<file path="config.mk">
export PLATFORM = asap7
export DESIGN_NAME = pc_fetch_unit
export DESIGN_NICKNAME = d
export VERILOG_FILES = /design/src/rtl/pc_fetch_unit.sv
export SDC_FILE = /design/constraint.sdc
export NUM_CORES = 1
export LEC_CHECK = 0
export BUFFER_PORTS_ARGS = -buffer_cell BUFx2_ASAP7_75t_R
export CELL_PAD_IN_SITES_DETAIL_PLACEMENT = 1
export CELL_PAD_IN_SITES_GLOBAL_PLACEMENT = 2
export CORE_ASPECT_RATIO = 1.5
export CORE_MARGIN = 1.5
export CORE_UTILIZATION = 34
export CORNER = WC
export DETAILED_ROUTE_END_ITERATION = 10
export PLACE_DENSITY_LB_ADDON = 0.3
export SETUP_SLACK_MARGIN = 2.0
export SKIP_LAST_GASP = 1
export SLEW_MARGIN = 20
export SYNTH_ARGS = -nofsm -noshare
export SYNTH_HDL_FRONTEND = slang
export SYNTH_SLANG_ARGS = --single-unit
</file>
<file path="constraint.sdc">
# times in ps, capacitances in fF
create_clock -name clock -period 1310 [get_ports clock]
set_input_delay 131 -clock clock [delete_from_list [all_inputs] [get_ports clock]]
set_output_delay 131 -clock clock [all_outputs]
set_load 1 [all_outputs]
</file>
<file path="src/rtl/pc_fetch_unit.sv">
// Program-counter register and instruction-fetch sequencer (BOOT -> FETCH <-> HOLD).
// Optional misaligned-PC trap enabled by defining PC_ALIGN_CHECK_EN.
module pc_fetch_unit #(
   parameter logic [31:0] RESET_PC = 32'h0000_0000,
   parameter int unsigned COUNT_W  = 32
) (
   input  logic               clock,
   input  logic               reset_n,
   input  logic [31:0]        PCNext,
   output logic [31:0]        PC,
   output logic [31:0]        addPC,
   output logic               imemReq,
   output logic [31:0]        imemAddr,
   input  logic               imemReady,
   input  logic [31:0]        imemData,
   output logic [31:0]        instruction,
   output logic               instrValid,
   input  logic               instrReady,
   output logic [COUNT_W-1:0] instrCount,
   output logic               pcMisaligned
);

`ifdef PC_ALIGN_CHECK_EN
   typedef enum logic [1:0] {BOOT, FETCH, HOLD, FAULT} state_t;
`else
   typedef enum logic [1:0] {BOOT, FETCH, HOLD} state_t;
`endif

   state_t state;

   assign addPC    = PC + 32'd4;
   assign imemReq  = (state == FETCH);
   assign imemAddr = PC;

`ifdef PC_ALIGN_CHECK_EN
   always_ff @(posedge clock or negedge reset_n) begin
      if (!reset_n) begin
         pcMisaligned <= 1'b0;
      end else if (state == HOLD && instrReady && PCNext[1:0] != 2'b00) begin
         pcMisaligned <= 1'b1;
      end
   end
`else
   assign pcMisaligned = 1'b0;
`endif

   always_ff @(posedge clock or negedge reset_n) begin
      if (!reset_n) begin
         state       <= BOOT;
         PC          <= RESET_PC;
         instruction <= '0;
         instrValid  <= 1'b0;
         instrCount  <= '0;
      end else begin
         case (state)
            BOOT: state <= FETCH;
            FETCH: begin
               if (imemReady) begin
                  instruction <= imemData;
                  instrValid  <= 1'b1;
                  state       <= HOLD;
               end
            end
            HOLD: begin
               if (instrReady) begin
                  instrValid <= 1'b0;
                  instrCount <= instrCount + COUNT_W'(1);
`ifdef PC_ALIGN_CHECK_EN
                  // A misaligned target still retires the current instruction but parks the fetcher.
                  if (PCNext[1:0] != 2'b00) begin
                     state <= FAULT;
                  end else begin
                     PC    <= PCNext;
                     state <= FETCH;
                  end
`else
                  PC    <= PCNext;
                  state <= FETCH;
`endif
               end
            end
`ifdef PC_ALIGN_CHECK_EN
            FAULT: state <= FAULT;
`endif
            default: state <= BOOT;
         endcase
      end
   end

endmodule

</file>
==> results of run 1 <==
## critical path, delay by kind of cell (launching register included)
family / cells / cell delay, ps
XOR/XNOR: 1 / 35
buffers and inverters: 1 / 33
AND/OR/NAND/NOR: 4 / 345
flip-flops: 1 / 120
## registers in the layout, summed over array words and instances, names as in the netlist
register,cells
state,2
instrCount,32
instrValid,1
instruction,32
PC,32
## how the worst max path moves through the flow
stage	startpoint	endpoint	slack, ps	depth (start not counted)
global route	PC[2]$_DFFE_PN0P_	addPC[29]	520	6
finish	PC[2]$_DFFE_PN0P_	addPC[29]	547	6
global placement	PC[2]$_DFFE_PN0P_	addPC[29]	659	6
floorplan	PC[2]$_DFFE_PN0P_	addPC[25]	723	6
detailed placement	PC[2]$_DFFE_PN0P_	addPC[29]	657	6
CTS	PC[2]$_DFFE_PN0P_	addPC[29]	540	6
## cell type report
type	instances	area [um2]	share of cell area, %
flip-flops and latches	99	37.5	38.4
repair buffers	233	17.0	17.4
inverters	101	4.42	4.52
tie cells	100	4.37	4.47
well taps	132	3.85	3.94
clock buffers	15	1.66	1.70
multi-input cells	276	28.8	29.5
clock inverters	1	0.0729	0.0746
## layer usage
layer  wire [um]  up-vias  track usage, %
M1             -     2087               -
M2           705     3079            14.6
M3           984      355            15.5
M4           201      128            3.32
M5           132        2            3.82
M6             0        0               0
M7             0        -               0
## synthesized netlist by cell type, drive strengths merged
library cell	count	area (um2)
OA21	3	0.306
NAND2	2	0.175
AOI21	1	0.117
AO21	65	5.69
OR3	25	2.19
OAI21	9	1.05
DFFASRHQN	99	37.5
NOR2	7	0.612
XOR2	1	0.160
AOI22	1	0.146
BUF	51	3.76
AND2	73	6.39
TIEHI	1	0.0437
TIELO	1	0.0437
INV	101	4.42
AND3	1	0.0875
OR5	9	1.05
XNOR2	48	7.80
OR4	24	2.45
OR2	7	0.612
## placed cells by master (no fill, tap or decap)
cell / count
OR4x1: 24
OAI21x1: 9
AOI22x1: 1
AOI21x1: 1
OR3x1: 25
XOR2x2: 1
OR5x1: 9
TIELOx1: 1
BUFx3: 1
AND2x2: 73
INVx1: 101
XNOR2x2: 41
OA21x2: 3
INVx3: 1
OR2x2: 7
DFFASRHQNx1: 99
BUFx2: 234
XNOR2x1: 7
AND3x1: 1
BUFx4: 10
AO21x1: 65
TIEHIx1: 99
NAND2x1: 2
BUFx8: 3
NOR2x1: 7
## cells by family after synthesis
| logic type | Yosys count | synth area share [%] |
|---|---|---|
| buffers and inverters | 152 | 11.0 |
| XOR/XNOR | 49 | 10.7 |
| other | 2 | 0.117 |
| AND/OR/NAND/NOR | 148 | 18.2 |
| AO/OA/AOI/OAI | 79 | 9.79 |
| flip-flops | 99 | 50.3 |
## power by group through the flow
stage | combinational [mW] | clock (mW) | sequential [mW]
floorplan | 0.0948 | 0 | 0.111
global placement | 0.147 | 0 | 0.113
CTS | 0.149 | 0.0406 | 0.112
finish | 0.146 | 0.0396 | 0.112
global route | 0.156 | 0.0426 | 0.114
detailed placement | 0.148 | 0 | 0.114
## stage by stage
| stage | utilization (%) | hold WS [ps] | area [um2] |
|---|---|---|---|
| after global routing | 45.6 | 36.5 | 97.8 |
| after detailed placement | 44.7 | 102 | 96.0 |
| final | 45.6 | 47.6 | 97.8 |
| after CTS | 45.6 | 42.3 | 97.8 |
| after floorplan | - | 103 | 78.9 |
| after global placement | 44.7 | 101 | 96.0 |
==> run_summary.xml, run 1 <==
<?xml version="1.0" encoding="UTF-8"?>
<metrics>
  <group name="min_path">
    <metric name="hold_path_depth" unit="">2</metric>
    <metric name="min_from" unit="">imemReady</metric>
    <metric name="min_to" unit="">state[0]$_DFFE_PN0P_</metric>
    <metric name="worst_hold_path_type" unit="">in -&gt; reg</metric>
  </group>
  <group name="critical_path">
    <metric name="path_class" unit="">reg -&gt; out</metric>
    <metric name="worst_path_arrival_time" unit="ps">632</metric>
    <metric name="worst_r2r_startpoint" unit="">instrCount[2]$_DFFE_PN0P_</metric>
    <metric name="worst_path_largest_cell_delay" unit="ps">120</metric>
    <metric name="flop2flop_setup_slack" unit="ps">768</metric>
    <metric name="critPathMostFrequentCell" unit="">OR4x1</metric>
    <metric name="crit_path_top_delay_cell" unit="">DFFASRHQNx1</metric>
    <metric name="worst-path-max-fanout" unit="">9</metric>
    <metric name="r2r_end" unit="">instrCount[28]$_DFFE_PN0P_</metric>
    <metric name="worst-endpoint-required" unit="ps">1179</metric>
    <metric name="r2r.worst_path.cells" unit="">5</metric>
    <metric name="critical_path.endpoint_type" unit="">primary output</metric>
    <metric name="worstPathCellList" unit="">OR4x1 &gt; OR3x1 &gt; OR4x1 &gt; OR4x1 &gt; XNOR2x1 &gt; BUFx2</metric>
    <metric name="timing.critical_path.from_type" unit="">flip-flop</metric>
  </group>
  <group name="power">
    <metric name="power.sequential.fraction" unit="%">37.7</metric>
    <metric name="power.static_leakage" unit="nW">1020</metric>
    <metric name="switching_share_of_total_power" unit="%">35.5</metric>
    <metric name="cellPowerDensity" unit="mW/mm2">3040</metric>
    <metric name="power.switching" unit="uW">105</metric>
    <metric name="design_power_total" unit="uW">297</metric>
    <metric name="clock_power_share" unit="%">13.3</metric>
    <metric name="pwr-share-comb" unit="%">49.0</metric>
    <metric name="ir_drop" unit="mV">0.779</metric>
    <metric name="internal-power" unit="uW">191</metric>
  </group>
  <group name="synth">
    <metric name="mappedNetlistArea" unit="um2">74.6</metric>
    <metric name="synth_area_per_cell" unit="um2">0.141</metric>
    <metric name="ys_ff_latch" unit="">99</metric>
    <metric name="ys_types" unit="">22</metric>
    <metric name="post_synthesis_instance_total" unit="">529</metric>
    <metric name="synth.yosys.warnings" unit="">1</metric>
    <metric name="sequential_area_share_after_synthesis" unit="%">50.3</metric>
  </group>
  <group name="sta">
    <metric name="setup_tns" unit="ps">0</metric>
    <metric name="min_period" unit="ps">763</metric>
    <metric name="tightestPinTransition" unit="ps">229</metric>
    <metric name="worst_clock_skew" unit="ps">5.96</metric>
    <metric name="slew_violations" unit="">0</metric>
    <metric name="worst_slack" unit="ps">547</metric>
    <metric name="fmax" unit="GHz">1.31</metric>
    <metric name="setup_repair_after_global_routing_missed_its_margin" unit="">no</metric>
    <metric name="timing.slew.headroom" unit="%">28.4</metric>
    <metric name="setup_viol" unit="">0</metric>
    <metric name="layout_worst_path_cycle_share" unit="%">58.2</metric>
    <metric name="final-hold-violation-count" unit="">0</metric>
  </group>
  <group name="layout">
    <metric name="layout.cells.non_filler" unit="">957</metric>
    <metric name="design.final.nets" unit="">888</metric>
    <metric name="layout-area-overhead-vs-synth" unit="%">31.0</metric>
    <metric name="nFillCells" unit="">1489</metric>
    <metric name="drive_gt1_share" unit="%">45.3</metric>
    <metric name="insertedDiodeCount" unit="">0</metric>
  </group>
  <group name="floorplanning">
    <metric name="chipWidth" unit="um">15.1</metric>
    <metric name="ioPinCount" unit="">231</metric>
    <metric name="floorplan.rows" unit="">66</metric>
    <metric name="fp.dieH" unit="um">21.1</metric>
    <metric name="initial_core_utilization" unit="%">34.8</metric>
    <metric name="core-area" unit="um2">215</metric>
    <metric name="die_outline_area" unit="um2">319</metric>
  </group>
  <group name="placement">
    <metric name="globalplace.congestion" unit="">0.551</metric>
    <metric name="placed_cells" unit="">941</metric>
    <metric name="port-buffer-count" unit="">229</metric>
    <metric name="pre_cts_slack" unit="ps">657</metric>
    <metric name="dp_hpwl" unit="mm">1.64</metric>
  </group>
  <group name="run_status">
    <metric name="status" unit="">finished, final reports clean</metric>
  </group>
  <group name="clock_network">
    <metric name="clockRootBuffer" unit="">BUFx4</metric>
    <metric name="cts_resizes" unit="">0</metric>
    <metric name="htreeDepth" unit="">3</metric>
    <metric name="cts_inserted_buffers" unit="">9</metric>
    <metric name="number_of_buffers_between_clock_root_and_the_deepest_sink" unit="">2</metric>
    <metric name="numClockSinks" unit="">99</metric>
    <metric name="tritoncts" unit="">built</metric>
    <metric name="clkSlewWorstSetupHoldPaths" unit="ps">40</metric>
    <metric name="postCtsSetupRepairBufs" unit="">0</metric>
    <metric name="count_of_hold_buffers_inserted_by_post_cts_repair" unit="">0</metric>
    <metric name="clk-insertion-delay-late" unit="ps">96</metric>
  </group>
  <group name="detailed_routing">
    <metric name="detail_routed_net_length_per_standard_cell" unit="um">2.12</metric>
    <metric name="number_of_drc_violations_after_detailed_routing_iteration_0" unit="">129</metric>
    <metric name="final_antenna_net_count" unit="">0</metric>
    <metric name="drt_drc_violations_left" unit="">0</metric>
    <metric name="vias_per_std_cell" unit="">5.90</metric>
    <metric name="dr_total_vias" unit="">5651</metric>
    <metric name="route.final.wire_length" unit="mm">2.03</metric>
    <metric name="first_pass_iters" unit="">3</metric>
  </group>
  <group name="global_routing">
    <metric name="number_of_global_route_vias_before_repair" unit="">5633</metric>
    <metric name="grt_start_max_net_pins" unit="">54</metric>
    <metric name="global_route_wire_length_before_repair" unit="mm">3.07</metric>
    <metric name="grt.total_usage" unit="%">7.60</metric>
    <metric name="globalRouteOverflowTotal" unit="">0</metric>
  </group>
  <group name="job">
    <metric name="drv.max_cap_violation_count" unit="">0</metric>
  </group>
</metrics>
No activity file was read; power rests on OpenSTA's default activity.
==> inputs of run 2 (changes only) <==
Settings changed: CORE_UTILIZATION 34 to 28.
Clock period 1310 ps to 680 ps, I/O delays scaled along.
==> run_summary.xml, run 2 (synthesized netlist as in run 1, its figures left out) <==
<?xml version="1.0" encoding="UTF-8"?>
<metrics>
  <group name="floorplanning">
    <metric name="fp.dieH" unit="um">23.0</metric>
    <metric name="ioPinCount" unit="">231</metric>
    <metric name="floorplan.rows" unit="">73</metric>
    <metric name="initial_core_utilization" unit="%">28.5</metric>
    <metric name="chipWidth" unit="um">16.3</metric>
    <metric name="die_outline_area" unit="um2">375</metric>
    <metric name="core-area" unit="um2">262</metric>
  </group>
  <group name="clock_network">
    <metric name="clockRootBuffer" unit="">BUFx4</metric>
    <metric name="number_of_buffers_between_clock_root_and_the_deepest_sink" unit="">2</metric>
    <metric name="htreeDepth" unit="">3</metric>
    <metric name="clkSlewWorstSetupHoldPaths" unit="ps">40</metric>
    <metric name="clk-insertion-delay-late" unit="ps">99</metric>
    <metric name="tritoncts" unit="">built</metric>
    <metric name="numClockSinks" unit="">99</metric>
    <metric name="cts_inserted_buffers" unit="">9</metric>
  </group>
  <group name="detailed_routing">
    <metric name="dr_total_vias" unit="">5658</metric>
    <metric name="number_of_drc_violations_after_detailed_routing_iteration_0" unit="">112</metric>
    <metric name="drt_drc_violations_left" unit="">0</metric>
    <metric name="wirelength_m2" unit="um">796</metric>
    <metric name="first_pass_iters" unit="">4</metric>
    <metric name="detail_routed_net_length_per_standard_cell" unit="um">2.10</metric>
    <metric name="dr_wl_m4" unit="um">232</metric>
    <metric name="m3_length" unit="um">929</metric>
    <metric name="route.final.wire_length" unit="mm">2.06</metric>
    <metric name="final_antenna_net_count" unit="">0</metric>
    <metric name="vias_per_std_cell" unit="">5.77</metric>
  </group>
  <group name="critical_path">
    <metric name="path_class" unit="">reg -&gt; out</metric>
    <metric name="critical_path.endpoint_type" unit="">primary output</metric>
    <metric name="timing.critical_path.from_type" unit="">flip-flop</metric>
    <metric name="worst-path-max-fanout" unit="">8</metric>
    <metric name="worst_r2r_startpoint" unit="">instrCount[2]$_DFFE_PN0P_</metric>
    <metric name="flop2flop_setup_slack" unit="ps">146</metric>
    <metric name="r2r.worst_path.cells" unit="">5</metric>
    <metric name="r2r_end" unit="">instrCount[28]$_DFFE_PN0P_</metric>
    <metric name="worst-endpoint-required" unit="ps">612</metric>
    <metric name="worst_path_arrival_time" unit="ps">588</metric>
  </group>
  <group name="run_status">
    <metric name="status" unit="">finished, final reports clean</metric>
  </group>
  <group name="layout">
    <metric name="fin_util" unit="%">37.7</metric>
    <metric name="layout_common_cells" unit="">BUFx2, INVx1, DFFASRHQNx1, TIEHIx1, AND2x2</metric>
    <metric name="reg.largest.list" unit="">PC (32), instrCount (32), instruction (32)</metric>
    <metric name="final_design_area_no_fill" unit="um2">98.8</metric>
    <metric name="design.final.nets" unit="">902</metric>
    <metric name="insertedDiodeCount" unit="">0</metric>
    <metric name="layout-area-overhead-vs-synth" unit="%">32.4</metric>
    <metric name="most_frequent_standard_cell_in_the_layout_excluding_fill_and_tap_cells" unit="">BUFx2</metric>
    <metric name="drive_gt1_share" unit="%">46.2</metric>
  </group>
  <group name="global_routing">
    <metric name="number_of_global_route_vias_before_repair" unit="">5373</metric>
    <metric name="grt_start_max_net_pins" unit="">60</metric>
    <metric name="global_route_wire_length_before_repair" unit="mm">3.10</metric>
    <metric name="globalRouteOverflowTotal" unit="">0</metric>
    <metric name="grt.total_usage" unit="%">6.65</metric>
  </group>
  <group name="sta">
    <metric name="fin_worst_hold_slack" unit="ps">14.6</metric>
    <metric name="timing.slew.headroom" unit="%">39.6</metric>
    <metric name="worst_clock_skew" unit="ps">7.12</metric>
    <metric name="min_period" unit="ps">656</metric>
    <metric name="setup_viol" unit="">0</metric>
    <metric name="worst_slack" unit="ps">23.5</metric>
    <metric name="fmax" unit="GHz">1.52</metric>
    <metric name="final-hold-violation-count" unit="">0</metric>
    <metric name="tightestPinTransition" unit="ps">193</metric>
    <metric name="slew_violations" unit="">0</metric>
    <metric name="layout_worst_path_cycle_share" unit="%">96.5</metric>
  </group>
  <group name="placement">
    <metric name="port-buffer-count" unit="">229</metric>
    <metric name="pre_cts_slack" unit="ps">83.4</metric>
    <metric name="globalplace.congestion" unit="">0.551</metric>
    <metric name="dp_hpwl" unit="mm">1.63</metric>
    <metric name="dpl-instance-area" unit="um2">96.6</metric>
  </group>
  <group name="min_path">
    <metric name="worst_hold_path_type" unit="">in -&gt; async</metric>
  </group>
  <group name="power">
    <metric name="power.static_leakage" unit="nW">1030</metric>
    <metric name="cellPowerDensity" unit="mW/mm2">5720</metric>
    <metric name="design_power_total" unit="uW">565</metric>
    <metric name="ir_drop" unit="mV">1.12</metric>
  </group>
  <group name="job">
    <metric name="drv.max_cap_violation_count" unit="">0</metric>
  </group>
</metrics>
==> run 2: worst max path at each step <==
| stage | to | cells after the start | from | slack, ps |
|---|---|---|---|---|
| finish | addPC[25] | 6 | PC[6]$_DFFE_PN0P_ | 24 |
| global route | addPC[25] | 6 | PC[6]$_DFFE_PN0P_ | -0.09 |
| floorplan | addPC[25] | 6 | PC[2]$_DFFE_PN0P_ | 156 |
| detailed placement | addPC[25] | 6 | PC[2]$_DFFE_PN0P_ | 83 |
| CTS | addPC[25] | 6 | PC[4]$_DFFE_PN0P_ | 3 |
| global placement | addPC[29] | 6 | PC[2]$_DFFE_PN0P_ | 86 |
==> run 2: per-stage QoR <==
step	TNS [ps]	std cells
5_1_grt	-0.0904	981
4_1_cts	0	976
3_3_place_gp	0	956
6_report	0	981
3_5_place_dp	0	956
2_1_floorplan	0	627
==> run 2: final cells by class <==
class	count	area, um2
fillers	1672	163
well taps	146	4.26
tie cells	100	4.37
flip-flops and latches	99	37.5
multi-input cells	276	28.9
repair buffers	247	18.1
clock buffers	12	1.27
inverters	101	4.42
==> run 2: routing by layer <==
metal	track usage, %	vias up
M1	-	2112
M2	14.2	3115
M3	12.5	335
M4	3.19	94
M5	2.99	2
M6	0	0
M7	0	-
==> run 2: what timing repair did <==
| action | CTS | global route |
|---|---|---|
| hold buffers | 4 | 0 |
| pin swaps | 2 | 2 |
| endpoints found under the setup margin | 9 | 6 |
| setup buffers | 4 | 5 |
| hold endpoints to repair | 42 | 0 |
| gates resized for setup | 2 | 0 |
==> run 2: worst max-delay path, stage by stage (launching register included) <==
cell         delay, ps
DFFASRHQNx1        112
OR4x1               71
OR3x2               71
OR4x2               95
OR4x1               72
XNOR2x1             34
BUFx2               33
==> run 2: where the power goes <==
part | internal, mW | switching, mW | total (mW)
combinational | 0.152 | 0.132 | 0.285
sequential | 0.184 | 0.0289 | 0.213
clock | 0.0257 | 0.0414 | 0.0671
